<file path="config.mk">
export PLATFORM = ihp-sg13g2
export DESIGN_NAME = fht_stream_io
export DESIGN_NICKNAME = d
export VERILOG_FILES = /design/src/rtl/fht_stream_io_pkg.sv /design/src/rtl/fht_stream_io_skid_buf.sv /design/src/rtl/fht_stream_io.sv
export SDC_FILE = /design/constraint.sdc
export NUM_CORES = 1
export LEC_CHECK = 0
export BUFFER_PORTS_ARGS = -buffer_cell sg13g2_buf_2
export CORE_UTILIZATION = 35
export CTS_BUF_LIST = sg13g2_buf_2
export DETAILED_ROUTE_END_ITERATION = 16
export PLACE_DENSITY = 0.7
export SLEW_MARGIN = 10
export SYNTH_ARGS = -nofsm -noshare
export SYNTH_HDL_FRONTEND = slang
export SYNTH_SLANG_ARGS = --single-unit
</file>
<file path="constraint.sdc">
create_clock -name iCLK -period 1.15 [get_ports iCLK]
set_input_delay 0.0575 -clock iCLK [delete_from_list [all_inputs] [get_ports iCLK]]
set_output_delay 0.0575 -clock iCLK [all_outputs]
set_load 0.02 [all_outputs]
</file>
<file path="src/rtl/fht_stream_io_pkg.sv">
// fht_defines: shared FSM encoding and frame geometry helpers for the FHT streaming wrapper
package fht_defines;

    typedef enum logic [1:0] {
        ST_LOAD,
        ST_START,
        ST_CALC,
        ST_UNLOAD
    } state_t;

    function automatic int bank_count(input int nb_log2);
        return 1 << nb_log2;
    endfunction

    function automatic int frame_len(input int a_bit, input int nb_log2);
        return 1 << (a_bit + nb_log2);
    endfunction

endpackage

</file>
<file path="src/rtl/fht_stream_io_skid_buf.sv">
// fht_skid_buf: two-entry output FIFO; head is a register so data holds steady under back-pressure
module fht_skid_buf #(
    parameter int D_BIT = 20
) (
    input  logic             iCLK,
    input  logic             iRESET,
    input  logic             iFLUSH,
    input  logic             iPUSH,
    input  logic [D_BIT-1:0] iDATA,
    input  logic             iPOP,
    output logic [D_BIT-1:0] oDATA,
    output logic             oVALID,
    output logic [1:0]       oCOUNT
);

    logic [D_BIT-1:0] r_d0;
    logic [D_BIT-1:0] r_d1;
    logic [1:0]       r_cnt;
    logic             w_pop;

    assign w_pop  = iPOP && (r_cnt != 2'd0);
    assign oDATA  = r_d0;
    assign oVALID = (r_cnt != 2'd0);
    assign oCOUNT = r_cnt;

    // entry 0 is always the head; a pop shifts entry 1 forward, a push fills the first free slot
    always_ff @(posedge iCLK or negedge iRESET) begin
        if (!iRESET) begin
            r_d0  <= '0;
            r_d1  <= '0;
            r_cnt <= 2'd0;
        end else if (iFLUSH) begin
            r_cnt <= 2'd0;
        end else begin
            case ({iPUSH, w_pop})
                2'b10: begin
                    if (r_cnt == 2'd0) r_d0 <= iDATA;
                    else r_d1 <= iDATA;
                    if (r_cnt != 2'd2) r_cnt <= r_cnt + 2'd1;
                end
                2'b01: begin
                    r_d0  <= r_d1;
                    r_cnt <= r_cnt - 2'd1;
                end
                2'b11: begin
                    if (r_cnt == 2'd1) r_d0 <= iDATA;
                    else begin
                        r_d0 <= r_d1;
                        r_d1 <= iDATA;
                    end
                end
                default: ;
            endcase
        end
    end

endmodule

</file>
<file path="src/rtl/fht_stream_io.sv">
// fht_stream_io: streams a frame into banked FHT core memory, starts the core, and streams results out
module fht_stream_io
    import fht_defines::*;
#(
    parameter int D_BIT   = 20,
    parameter int IN_BIT  = 16,
    parameter int A_BIT   = 8,
    parameter int NB_LOG2 = 2,
    localparam int NB     = bank_count(NB_LOG2),
    localparam int N      = frame_len(A_BIT, NB_LOG2),
    localparam int I_BIT  = A_BIT + NB_LOG2
) (
    input  logic                  iCLK,
    input  logic                  iRESET,
    input  logic                  iCLR,
    input  logic [IN_BIT-1:0]     iS_DATA,
    input  logic                  iS_VALID,
    output logic                  oS_READY,
    output logic [NB-1:0]         oWE,
    output logic [D_BIT-1:0]      oDATA_WR,
    output logic [A_BIT-1:0]      oADDR_WR,
    output logic                  oSTART,
    input  logic                  iRDY,
    output logic [NB*A_BIT-1:0]   oADDR_RD,
    input  logic [NB*D_BIT-1:0]   iDATA_RD,
    output logic [D_BIT-1:0]      oM_DATA,
    output logic                  oM_VALID,
    input  logic                  iM_READY,
    output logic                  oM_LAST,
    output logic                  oBUSY,
    output logic [15:0]           oFRAME_CNT
);

    localparam logic [I_BIT-1:0] IDX_LAST = I_BIT'(N - 1);
    localparam logic [I_BIT-1:0] IDX_ONE  = I_BIT'(1);
    localparam logic [I_BIT:0]   RIDX_ONE = (I_BIT + 1)'(1);
    localparam logic [A_BIT-1:0] ADDR_ONE = A_BIT'(1);

    state_t               r_state;
    logic                 r_rdy;
    logic                 r_start;
    logic                 r_low;
    logic [I_BIT-1:0]     r_widx;
    logic [I_BIT-1:0]     r_oidx;
    logic [I_BIT:0]       r_ridx;
    logic [A_BIT-1:0]     r_raddr [NB];
    logic                 r_inf;
    logic [NB_LOG2-1:0]   r_inf_bank;
    logic [15:0]          r_fcnt;

    logic                 w_acc;
    logic                 w_issue;
    logic                 w_pop;
    logic                 w_valid;
    logic                 w_last_out;
    logic [1:0]           w_cnt;
    logic [2:0]           w_occ;
    logic [NB_LOG2-1:0]   w_rbank;
    logic [D_BIT-1:0]     w_push_data;
    logic [D_BIT-1:0]     w_mdata;

    assign w_acc    = (r_state == ST_LOAD) && r_rdy && iS_VALID && !iCLR;
    assign oWE      = w_acc ? NB'(1) << r_widx[NB_LOG2-1:0] : '0;
    assign oDATA_WR = D_BIT'($signed(iS_DATA));
    assign oADDR_WR = r_widx[I_BIT-1:NB_LOG2];
    assign oS_READY = r_rdy;
    assign oSTART   = r_start;
    assign oBUSY    = (r_state != ST_LOAD);
    assign oFRAME_CNT = r_fcnt;

    assign w_rbank     = r_ridx[NB_LOG2-1:0];
    assign w_pop       = w_valid && iM_READY;
    assign w_occ       = {1'b0, w_cnt} + {2'b00, r_inf} - {2'b00, w_pop};
    assign w_issue     = (r_state == ST_UNLOAD) && !r_ridx[I_BIT] && (w_occ < 3'd2) && !iCLR;
    assign w_last_out  = w_pop && (r_oidx == IDX_LAST);
    assign w_push_data = iDATA_RD[r_inf_bank*D_BIT +: D_BIT];

    assign oM_DATA  = w_mdata;
    assign oM_VALID = w_valid;
    assign oM_LAST  = w_valid && (r_oidx == IDX_LAST);

    for (genvar b = 0; b < NB; b++) begin : g_raddr
        assign oADDR_RD[b*A_BIT +: A_BIT] = r_raddr[b];
    end

    // frame sequencer; each bank read address is pre-set to that bank's next read so it is valid on issue
    always_ff @(posedge iCLK or negedge iRESET) begin
        if (!iRESET) begin
            r_state    <= ST_LOAD;
            r_rdy      <= 1'b0;
            r_start    <= 1'b0;
            r_low      <= 1'b0;
            r_widx     <= '0;
            r_oidx     <= '0;
            r_ridx     <= '0;
            r_inf      <= 1'b0;
            r_inf_bank <= '0;
            r_fcnt     <= 16'd0;
            for (int i = 0; i < NB; i++) r_raddr[i] <= '0;
        end else if (iCLR) begin
            r_state <= ST_LOAD;
            r_rdy   <= 1'b1;
            r_start <= 1'b0;
            r_low   <= 1'b0;
            r_widx  <= '0;
            r_oidx  <= '0;
            r_ridx  <= '0;
            r_inf   <= 1'b0;
            for (int i = 0; i < NB; i++) r_raddr[i] <= '0;
        end else begin
            r_inf      <= w_issue;
            r_inf_bank <= w_rbank;
            r_start    <= 1'b0;
            if (w_issue) begin
                r_ridx           <= r_ridx + RIDX_ONE;
                r_raddr[w_rbank] <= r_raddr[w_rbank] + ADDR_ONE;
            end
            if (w_pop) r_oidx <= r_oidx + IDX_ONE;
            case (r_state)
                ST_LOAD: begin
                    r_rdy <= 1'b1;
                    if (w_acc) begin
                        r_widx <= r_widx + IDX_ONE;
                        if (r_widx == IDX_LAST) begin
                            r_state <= ST_START;
                            r_rdy   <= 1'b0;
                            r_start <= 1'b1;
                        end
                    end
                end
                ST_START: begin
                    r_state <= ST_CALC;
                    r_low   <= 1'b0;
                end
                ST_CALC: begin
                    if (!iRDY) r_low <= 1'b1;
                    else if (r_low) r_state <= ST_UNLOAD;
                end
                ST_UNLOAD: begin
                    if (w_last_out) begin
                        r_state <= ST_LOAD;
                        r_rdy   <= 1'b1;
                        r_ridx  <= '0;
                        r_fcnt  <= r_fcnt + 16'd1;
                    end
                end
                default: r_state <= ST_LOAD;
            endcase
        end
    end

    fht_skid_buf #(
        .D_BIT(D_BIT)
    ) u_skid (
        .iCLK   (iCLK),
        .iRESET (iRESET),
        .iFLUSH (iCLR),
        .iPUSH  (r_inf),
        .iDATA  (w_push_data),
        .iPOP   (w_pop),
        .oDATA  (w_mdata),
        .oVALID (w_valid),
        .oCOUNT (w_cnt)
    );

endmodule
</file>
==> results of run 1 <==
synthesized netlist by cell type, drive strengths merged (7+ instances only):
cell type  number
inv            17
nor2           35
mux2           73
dfrbpq        129
o21ai          31
mux4           27
nor2b          16
nand2          22
xor2           20
nand4          13
a21oi          16
nand3          35
and2           10
nand2b          7
xnor2          24
buf            68
layer usage:
metal	up-vias	routed length, um	share of wire, %	GRT usage [%]
Metal3	79	12000	42	11.4
Metal1	2994	-	-	-
Metal4	0	477	1.6	0.00900
Metal5	-	0	0	0
Metal2	2609	16400	57	18.3
metrics by stage:
stage          hold slack, ps  total power [mW]
3_3_place_gp              115              6.59
2_1_floorplan             155              6.38
4_1_cts                 0.156              8.57
6_report                 58.3              8.66
5_1_grt                 -8.47              8.95
3_5_place_dp              115              6.60
final cells by class:
| type | instances | area share, % |
|---|---|---|
| sequential | 129 | 37.0 |
| multi-input combinational | 366 | 30.2 |
| timing repair buffer | 442 | 29.6 |
| clock buffer | 49 | 2.60 |
| inverter | 17 | 0.552 |
| clock inverter | 1 | 0.0318 |
logic make-up (layout without fill, tap and decap cells):
family | Yosys count | count (layout) | synth area share, %
AND/OR/NAND/NOR | 170 | 170 | 13.0
flip-flops | 129 | 129 | 52.2
multiplexers | 100 | 100 | 19.4
buffers and inverters | 85 | 509 | 5.86
AO/OA/AOI/OAI | 52 | 52 | 4.15
XOR/XNOR | 44 | 44 | 5.28
worst reg2reg max path, delay by kind of cell (launching register included):
family | cells | stage delay, ps
and+or+nand+nor | 4 | 610
buffers and inverters | 3 | 300
xor gates and xnor gates | 1 | 100
DFF | 1 | 190
what timing repair did:
action	in CTS	in global routing
resized for setup	35	51
setup endpoints to repair	93	121
pin swaps	38	23
setup buffers	31	22
cloned	0	0
hold endpoints to repair	15	20
hold buffers	38	44
path summary, 6_finish.rpt:
path	start	endpoint	cells after the start
min reg2reg	oFRAME_CNT[15]$_DFFE_PN0P_	oFRAME_CNT[15]$_DFFE_PN0P_	1
min in group asynchronous	iRESET	r_widx[8]$_DFFE_PN0P_	3
max	r_state[1]$_DFFE_PN0P_	oWE[1]	7
min	iDATA_RD[47]	u_skid.r_d1[7]$_DFFE_PN0P_	3
max in group asynchronous	iRESET	oADDR_RD[14]$_DFFE_PN0P_	4
max reg2reg	r_oidx[9]$_DFFE_PN0P_	oFRAME_CNT[8]$_DFFE_PN0P_	8
flip-flops by register name, summed over array words and instances (netlist names):
signal,count
oADDR_RD,32
r_inf,1
r_inf_bank,2
r_widx,10
u_skid.oDATA,20
u_skid.oCOUNT,2
u_skid.r_d1,20
oSTART,1
r_oidx,10
r_ridx,11
r_low,1
r_state,2
oS_READY,1
oFRAME_CNT,16
power groups by stage:
stage / Combinational, mW / Sequential [mW] / Clock [mW]
finish: 0.612 / 6.11 / 1.94
global route: 0.654 / 6.10 / 2.20
CTS: 0.493 / 6.11 / 1.97
detailed placement: 0.404 / 6.20 / 0
global placement: 0.397 / 6.20 / 0
floorplan: 0.155 / 6.23 / 0
==> summary.txt, run 1 <==
Route
  – Iteration-0 DRC Markers: roughly 240
  – Routed via count: 5682
  – Wire length per cell: ~29 um
  – Remaining antenna violation count: 0
  – DRC: 0
  – 1st-pass router iterations: 4
  – WL final: ~29 mm
  – Drt via density: between 5 and 6

Layout
  – Post-layout net count: 1107
  – Multi-input logic area: 0.00517 mm2
  – Final instance area: 0.0171 mm2
  – Most frequent cells in the layout: buf_2, dfrbpq_1, buf_1
  – Sequential Area: roughly 0.0063 mm2
  – Fillers: roughly 1900
  – Post-route insts no fill: 1004
  – Util after Layout: between 50 and 60%
  – Area delta synth->final: 41.3%
  – Inserted Diodes: 0
  – Share of cells above drive strength 1: 32.9%
  – Commonest non-fill, non-tap cell in the layout: buf_2

Timing
  – Max-fanout violation count: 1
  – # setup viols final: 70
  – Hold Vio Cnt, Final: 0
  – Skew final: 27.8 ps
  – Setup tns final: -5650 ps
  – Slew HR: between 90 and 100%
  – Worst slew pin tran: around 230 ps
  – Tcrit/Tclk final: 121%
  – Final setup margin: -242 ps
  – Unrepaired setup endpoints after global routing: yes
  – Fmax achieved: just over 700 MHz
  – Crit path time final: 1390 ps
  – Max-slew violations: 0

Place
  – Final Wtd Congestion: between 0.4 and 0.5
  – Placed cells: around 830
  – Post-DP Area: between 0.01 and 0.015 mm2
  – Port bufs: between 150 and 200
  – Place WS: -106 ps
  – Half-perimeter wire length after detailed placement: about 20 mm

Floorplanning
  – Starting density of the core: between 30 and 40%
  – FP Rows: 48
  – Die area: a little under 0.05 mm2
  – N_taps: 0
  – Die Y: 221 um
  – Core Area: 0.0336 mm2
  – I/O pins: roughly 210
  – Die Wd: roughly 220 um

Outcome
  – Failing checks: fanout limit, setup timing
  – Status: finished with violations

Synth
  – Top post-synthesis cells by area: dfrbpq_1, mux2_1, mux4_1
  – Synthesized area: 0.0121 mm2
  – Share of the synthesized area in the top cell type: between 50% and 60%
  – Syn Inst Count: a little under 600
  – Largest area contributor in the netlist: dfrbpq_1
  – Mapped Nets: between 600 and 700
  – FF+latch count, synth: 129
  – Register area share after synthesis: between 50% and 60%
  – Avg Inst Size Synth: between 20 and 25 um2
  – Netlist cell types: 32
  – Synth Warn #: 1
  – Synth Flop Type: dfrbpq_1

Power and ir drop
  – Peak VDD IR: 6.23 mV
  – Combinational Power Share: slightly above 7%
  – P_sw: between 1 and 1.5 mW
  – Switching share of power: around 16%
  – Leakage power: 1160 nW
  – Sequential share of power: just over 70%
  – P_int: around 7.3 mW
  – Power Density: 506 mW/mm2
  – Part of the power in the clock network: 22.4%

Setup path
  – Top delay family on crit path: buffers and inverters
  – Arr. time, crit path: between 1000 and 1500 ps
  – Flop2flop setup slack: -170 ps
  – Buffers & Inverters on Critical Path: 4
  – CP cell instances: buf_2, or2_1, buf_1, nor4_2, buf_4, nor2b_1, buf_2
  – Worst EP required: about 1100 ps
  – Crit end category: output port
  – Crit-path most repeated cell: buf_2
  – WS Path Type: register to output port
  – Worst path slowest cell: dfrbpq_1
  – Critical Path Fanout Max: 4
  – CP max stage delay: roughly 180 ps
  – Startpoint Class: register

Min path
  – Min-Delay Path Class: primary input to register

Global route
  – First-pass GRT wire length: 40.4 mm
  – GR Overflow Total: 0
  – Initial antenna violation count: 0
  – Vias in the first global route: about 5800
  – Total global-route track usage: under 10%
  – Pin count of the biggest net entering global routing: 17

Clocking
  – CTS sink count: roughly 130
  – Clock buffer count from CTS: ~50
  – Clock Latency Late Sink: 440 ps
  – CTS tree: built
  – H-tree levels: 5
  – Clock edge transition at the registers on the reported setup and hold paths: approximately 50 ps
  – Root Driver: buf_2
  – Clock Path Buffers: 3

Job
  – Max Cap Viol: 0
No activity file was read; power rests on OpenSTA's default activity.
==> run 2, diff against run 1 <==
CORE_UTILIZATION = 32   (was 35)
PLACE_DENSITY = 0.65   (was 0.7)
==> summary.txt, run 2 (synthesized netlist as in run 1, its figures left out) <==
Route
  – Wire length per cell: 29.5 um (was 28.8 um)
  – Iteration-0 DRC Markers: 316 (was 241)
  – Remaining antenna violation count: 0 (unchanged)
  – WL final: 29.7 mm (was 28.9 mm)
  – 1st-pass router iterations: 4 (unchanged)
  – DRC: 0 (unchanged)
  – Routed via count: 5750 (was 5682)
  – Drt via density: 5.72 (was 5.66)
  – Metal2 WL: 17.1 mm (was 16.4 mm)
  – Wire length on Metal3: 12.0 mm (about the same)
  – WL Metal4: 632 um (was 477 um)

Min path
  – Min-Delay Path Class: primary input to register (unchanged)

Floorplanning
  – Core Area: 0.0374 mm2 (was 0.0336 mm2)
  – FP Rows: 51 (was 48)
  – N_taps: 0 (unchanged)
  – Starting density of the core: 32.4% (was 36.0%)
  – I/O pins: 207 (unchanged)
  – Die Wd: 229 um (was 221 um)
  – Die area: 0.0527 mm2 (was 0.0488 mm2)
  – Die Y: 229 um (was 221 um)

Setup path
  – Worst setup path end: oWE[0] (was oWE[1])
  – Arr. time, crit path: 1360 ps (was 1330 ps)
  – Startpoint Class: register (unchanged)
  – Flop2flop setup slack: -200 ps (was -170 ps)
  – Critical Path Fanout Max: 3 (was 4)
  – Cells on worst reg2reg path: 8 (unchanged)
  – Crit Reg-Reg Endpoint: oADDR_RD[22]$_DFFE_PN0P_ (was oFRAME_CNT[8]$_DFFE_PN0P_)
  – Worst EP required: 1090 ps (about the same)
  – Reg2Reg Launch Point: r_ridx[1]$_DFF_PN0_ (was r_oidx[9]$_DFFE_PN0P_)
  – WS Path Type: register to output port (unchanged)
  – Critical path origin: r_state[1]$_DFFE_PN0P_ (unchanged)
  – Crit end category: output port (unchanged)
  – CP cell instances: buf_2, or2_1, buf_2, or2_1, nor3_2, nor2b_2, buf_8 (was buf_2, or2_1, buf_1, nor4_2, buf_4, nor2b_1, buf_2)
  – CP max stage delay: 190 ps (was 180 ps)
  – Worst path slowest cell: dfrbpq_1 (unchanged)

Power and ir drop
  – Sequential share of power: 70.1% (was 70.5%)
  – Power Density: 503 mW/mm2 (was 506 mW/mm2)
  – Part of the power in the clock network: 22.7% (was 22.4%)
  – Peak VDD IR: 6.12 mV (was 6.23 mV)
  – P_sw: 1.41 mW (was 1.37 mW)
  – Switching share of power: 16.1% (was 15.8%)
  – Leakage power: 1390 nW (was 1160 nW)
  – Combinational Power Share: 7.2% (was 7.1%)
  – P_int: 7.30 mW (was 7.29 mW)

Global route
  – Pin count of the biggest net entering global routing: 17 (unchanged)
  – First-pass GRT wire length: 40.6 mm (was 40.4 mm)
  – Vias in the first global route: 5750 (was 5752)
  – Total global-route track usage: 6.70% (was 7.26%)
  – GR Overflow Total: 0 (unchanged)
  – Initial antenna violation count: 0 (unchanged)

Timing
  – Hold Vio Cnt, Final: 0 (unchanged)
  – # setup viols final: 75 (was 70)
  – Max-slew violations: 0 (unchanged)
  – Fmax achieved: 704 MHz (was 719 MHz)
  – Max-fanout violation count: 1 (unchanged)
  – Unrepaired setup endpoints after global routing: yes (unchanged)
  – Tcrit/Tclk final: 123% (was 121%)
  – Worst slew pin tran: 237 ps (was 228 ps)
  – Skew final: 22.4 ps (was 27.8 ps)
  – Final setup margin: -270 ps (was -242 ps)
  – Crit path time final: 1420 ps (was 1390 ps)
  – Slew HR: 90.5% (was 90.9%)

Job
  – Max Cap Viol: 0 (unchanged)

Clocking
  – CTS tree: built (unchanged)
  – Clock Path Buffers: 3 (unchanged)
  – Clock buffer count from CTS: 49 (unchanged)
  – Root Driver: buf_2 (unchanged)
  – CTS sink count: 129 (unchanged)
  – H-tree levels: 5 (unchanged)
  – Clock edge transition at the registers on the reported setup and hold paths: 50 ps (about the same)
  – Clock Latency Late Sink: 430 ps (was 440 ps)

Place
  – Placed cells: 820 (was 828)
  – Port bufs: 170 (unchanged)
  – Half-perimeter wire length after detailed placement: 19.8 mm (was 20.0 mm)
  – Final Wtd Congestion: 0.492 (was 0.496)

Layout
  – Largest register FFs: 32 (unchanged)
  – Most frequent cells in the layout: buf_2, dfrbpq_1, buf_1 (unchanged)
  – Post-layout net count: 1108 (was 1107)
  – Util after Layout: 46.3% (was 50.9%)
  – Share of cells above drive strength 1: 33.9% (was 32.9%)
  – Inserted Diodes: 0 (unchanged)
  – Post-route insts no fill: 1005 (was 1004)
  – Commonest non-fill, non-tap cell in the layout: buf_2 (unchanged)
  – Area delta synth->final: 43.0% (was 41.3%)

Outcome
  – Failing checks: fanout limit, setup timing (unchanged)
  – Status: finished with violations (unchanged)
-- run 2: changes by cell type in the layout (fill, tap and decap cells not counted), moves of 4 or more --
cell / previous run / this run
buf_1: 114 / 109
buf_8: 28 / 33
a21oi_2: 4 / 9
buf_4: 7 / 11
a21oi_1: 12 / 7
buf_2: 254 / 248
-- run 2: worst min path at each step --
stage,cells past startpoint,slack [ps],to,from
after floorplan,0,150,oADDR_RD[0]$_DFFE_PN0P_,iRESET
after global placement,0,120,oDATA_WR[10],iS_DATA[10]
after detailed placement,0,120,oDATA_WR[10],iS_DATA[10]
after CTS,3,0.8,u_skid.r_d1[17]$_DFFE_PN0P_,iDATA_RD[37]
after global routing,5,50,oFRAME_CNT[10]$_DFFE_PN0P_,iCLR
final,5,100,oFRAME_CNT[10]$_DFFE_PN0P_,iCLR
-- run 2: layer usage --
metal | up-vias | global-route usage, % | share of wire (%)
Metal5 | - | 0 | 0
Metal4 | 0 | 0 | 2.1
Metal3 | 96 | 10.4 | 40
Metal2 | 2664 | 17.0 | 58
Metal1 | 2990 | - | -
-- run 2: power groups by stage --
stage / combinational [mW] / clock, mW / sequential (mW)
finish: 0.626 / 1.98 / 6.11
detailed placement: 0.407 / 0 / 6.20
CTS: 0.514 / 2.02 / 6.10
floorplan: 0.155 / 0 / 6.23
global placement: 0.402 / 0 / 6.20
global route: 0.666 / 2.26 / 6.09
-- run 2: area by class of cell --
class                   count  area [um2]
flip-flops and latches    129        6330
clock inverters             1        5.44
inverters                  17        99.8
repair buffers            443        5220
multi-input cells         366        5210
clock buffers              49         445
fillers                  2133       20100
-- run 2: repair_timing --
action                                  4_1_cts  5_1_grt
endpoints found under the setup margin       63      116
hold buffers                                 41       43
cloned                                        0        0
pin swaps                                    46       36
endpoints found under the hold margin        17       12
setup buffers                                30       32
gates resized for setup                      55       51
-- run 2: worst max-delay path: cells and delay by family, from the launching register on --
family	cells	cell delay (ps)
buffers and inverters	3	250
AND/OR/NAND/NOR	4	490
flip-flops	1	190
-- run 2: metrics by stage --
stage | setup TNS (ps) | total power, mW | setup slack, ps | area (um2) | hold WS [ps]
floorplan | -1090 | 6.38 | -94.7 | 12100 | 155
global placement | -1230 | 6.60 | -85.0 | 14400 | 115
detailed placement | -2390 | 6.60 | -96.5 | 14400 | 115
CTS | -5660 | 8.63 | -312 | 16100 | 0.832
global route | -15700 | 9.02 | -406 | 17300 | 45.3
finish | -9570 | 8.71 | -270 | 17300 | 103
==> run 3, diff against run 2 <==
PLACE_DENSITY = 0.63   (was 0.65)
clock period = 1.8 ns   (was 1.15 ns; I/O delays follow)
==> summary.txt, run 3 (synthesized netlist as in run 1, its figures left out) <==
Clocking
  – CTS sink count: 129 (unchanged)
  – Clock Path Buffers: 3 (unchanged)
  – Setup Buffers After CTS: 0 (was 30)
  – Clock edge transition at the registers on the reported setup and hold paths: 50 ps (about the same)
  – Root Driver: buf_2 (unchanged)
  – CTS tree: built (unchanged)
  – H-tree levels: 5 (unchanged)
  – Clock Latency Late Sink: 440 ps (was 430 ps)
  – Clock buffer count from CTS: 49 (unchanged)
  – Post-CTS Resized: 0 (was 55)

Global route
  – Metal2 Usage GRT: 14.4% (was 17.0%)
  – Pin count of the biggest net entering global routing: 17 (unchanged)
  – First-pass GRT wire length: 35.9 mm (was 40.6 mm)
  – Metal4 Resource Use GR: 0.00830% (was 0%)
  – GR Overflow Total: 0 (unchanged)
  – Total global-route track usage: 5.97% (was 6.70%)
  – Initial antenna violation count: 0 (unchanged)
  – GRT Metal3 Usage: 9.92% (was 10.4%)
  – Vias in the first global route: 5137 (was 5750)
  – GRT busiest layer: Metal2 (unchanged)

Timing
  – Max-fanout violation count: 1 (unchanged)
  – Unrepaired setup endpoints after global routing: no (was yes)
  – Final setup margin: 156 ps (was -270 ps)
  – Crit path time final: roughly 1600 ps
  – Fmax achieved: between 600 and 700 MHz
  – # setup viols final: 0 (was 75)
  – Tcrit/Tclk final: between 90% and 100%
  – Worst slew pin tran: 388 ps (was 237 ps)
  – Final hold slack: 74.7 ps (was 103 ps)
  – Setup tns final: 0 ps (was -9570 ps)
  – Hold Vio Cnt, Final: 0 (unchanged)
  – Max-slew violations: 0 (unchanged)
  – Slew HR: 84.5% (was 90.5%)
  – Skew final: 16.4 ps (was 22.4 ps)

Min path
  – Min-Delay Path Class: primary input to register (unchanged)

Route
  – Routed via count: 4905 (was 5750)
  – DRC: 0 (unchanged)
  – Iteration-0 DRC Markers: 205 (was 316)
  – Remaining antenna violation count: 0 (unchanged)
  – Wire length per cell: 29.8 um (was 29.5 um)
  – 1st-pass router iterations: 4 (unchanged)
  – Drt via density: 5.87 (was 5.72)
  – WL final: 24.9 mm (was 29.7 mm)

Layout
  – Share of cells above drive strength 1: 28.3% (was 33.9%)
  – Most frequent cells in the layout: buf_2, dfrbpq_1, mux2_1 (was buf_2, dfrbpq_1, buf_1)
  – Commonest non-fill, non-tap cell in the layout: buf_2 (unchanged)
  – Largest register FFs: 32 (unchanged)
  – Post-layout net count: 939 (was 1108)
  – Inserted Diodes: 0 (unchanged)
  – Area delta synth->final: 21.6% (was 43.0%)
  – Final instance area: 0.0147 mm2 (was 0.0173 mm2)

Power and ir drop
  – P_int: 4.60 mW (was 7.30 mW)
  – P_sw: 0.861 mW (was 1.41 mW)
  – Total power: 5.46 mW (was 8.71 mW)
  – Leakage power: 1500 nW (was 1390 nW)
  – Peak VDD IR: 4.18 mV (was 6.12 mV)
  – Switching share of power: 15.8% (was 16.1%)
  – Part of the power in the clock network: 22.9% (was 22.7%)
  – Power Density: 371 mW/mm2 (was 503 mW/mm2)
  – Sequential share of power: 71.4% (was 70.1%)
  – Combinational Power Share: 5.7% (was 7.2%)

Floorplanning
  – Die area: 0.0527 mm2 (unchanged)
  – Starting density of the core: 32.4% (unchanged)
  – I/O pins: 207 (unchanged)
  – FP Rows: 51 (unchanged)
  – Die Y: 229 um (unchanged)
  – Die Wd: 229 um (unchanged)
  – Core Area: 0.0374 mm2 (unchanged)
  – N_taps: 0 (unchanged)

Place
  – Port bufs: 170 (unchanged)
  – Final Wtd Congestion: 0.484 (was 0.492)
  – Half-perimeter wire length after detailed placement: 18.7 mm (was 19.8 mm)
  – Post-DP Area: 0.0135 mm2 (was 0.0144 mm2)
  – Place WS: 166 ps (was -96.5 ps)

Job
  – Max Cap Viol: 0 (unchanged)

Setup path
  – Worst EP required: 2100 ps (was 1090 ps)
  – WS Path Type: register to register (was register to output port)
  – Crit end category: register (was output port)
  – Arr. time, crit path: 1940 ps (was 1360 ps)
  – Startpoint Class: register (unchanged)
  – Critical Path Fanout Max: 8 (was 3)

Outcome
  – Failing checks: fanout limit (was fanout limit, setup timing)
  – Status: finished with violations (unchanged)
==> run 3: changes by cell type in the layout (fill, tap and decap cells not counted), sizes merged <==
cell         previous run  this run
buf                   408       279
dlygate4sd3            84        44
==> run 3: layout make-up <==
type	count	area [um2]
Sequential cell	129	6320
Multi-Input combinational cell	366	5070
Clock inverter	1	5.44
Inverter	17	92.5
Fill cell	2307	22700
Clock buffer	49	445
Timing Repair Buffer	274	2780
==> run 3: path summary, 6_finish.rpt <==
path / start / endpoint / slack [ps] / depth (start not counted)
setup / recovery: r_ridx[1]$_DFF_PN0_ / oADDR_RD[13]$_DFFE_PN0P_ / 160 / 5
hold / removal: iDATA_RD[23] / u_skid.r_d1[3]$_DFFE_PN0P_ / 70 / 3
setup reg to reg: r_ridx[1]$_DFF_PN0_ / oADDR_RD[13]$_DFFE_PN0P_ / 160 / 5
hold reg to reg: oFRAME_CNT[15]$_DFFE_PN0P_ / oFRAME_CNT[15]$_DFFE_PN0P_ / 280 / 1
max in group asynchronous: iRESET / u_skid.oDATA[18]$_DFFE_PN0P_ / 900 / 5
min in group asynchronous: iRESET / oFRAME_CNT[14]$_DFFE_PN0P_ / 380 / 3
==> run 3: metrics by stage <==
step | util [%] | instances
final | 39.4 | 836
after global routing | 39.4 | 836
after CTS | 37.8 | 800
after detailed placement | 36.2 | 742
after global placement | 36.2 | 742
after floorplan | - | 580
==> run 3: critical path: stages (launching register included) <==
cell      delay (ps)
dfrbpq_1         420
mux4_1           350
nand4_1          310
nand2b_1         160
xor2_1           180
o21ai_1           90
==> run 3: timing repair <==
action	in CTS	in global routing
hold buffers	8	36
endpoints found under the setup margin	0	1
hold endpoints to repair	10	18
==> run 3: metal layers <==
layer	wire [um]	up-vias	share of wire (%)
Metal5	0	-	0
Metal1	-	2647	-
Metal4	88	0	0.35
Metal3	11100	23	45
Metal2	13700	2235	55
==> run 3: power by group through the flow <==
stage	registers (mW)	logic, mW	clock network [mW]
final	3.90	0.310	1.25
after global routing	3.90	0.336	1.42
after CTS	3.90	0.264	1.28
after detailed placement	3.96	0.252	0
after global placement	3.96	0.249	0
after floorplan	3.98	0.0989	0
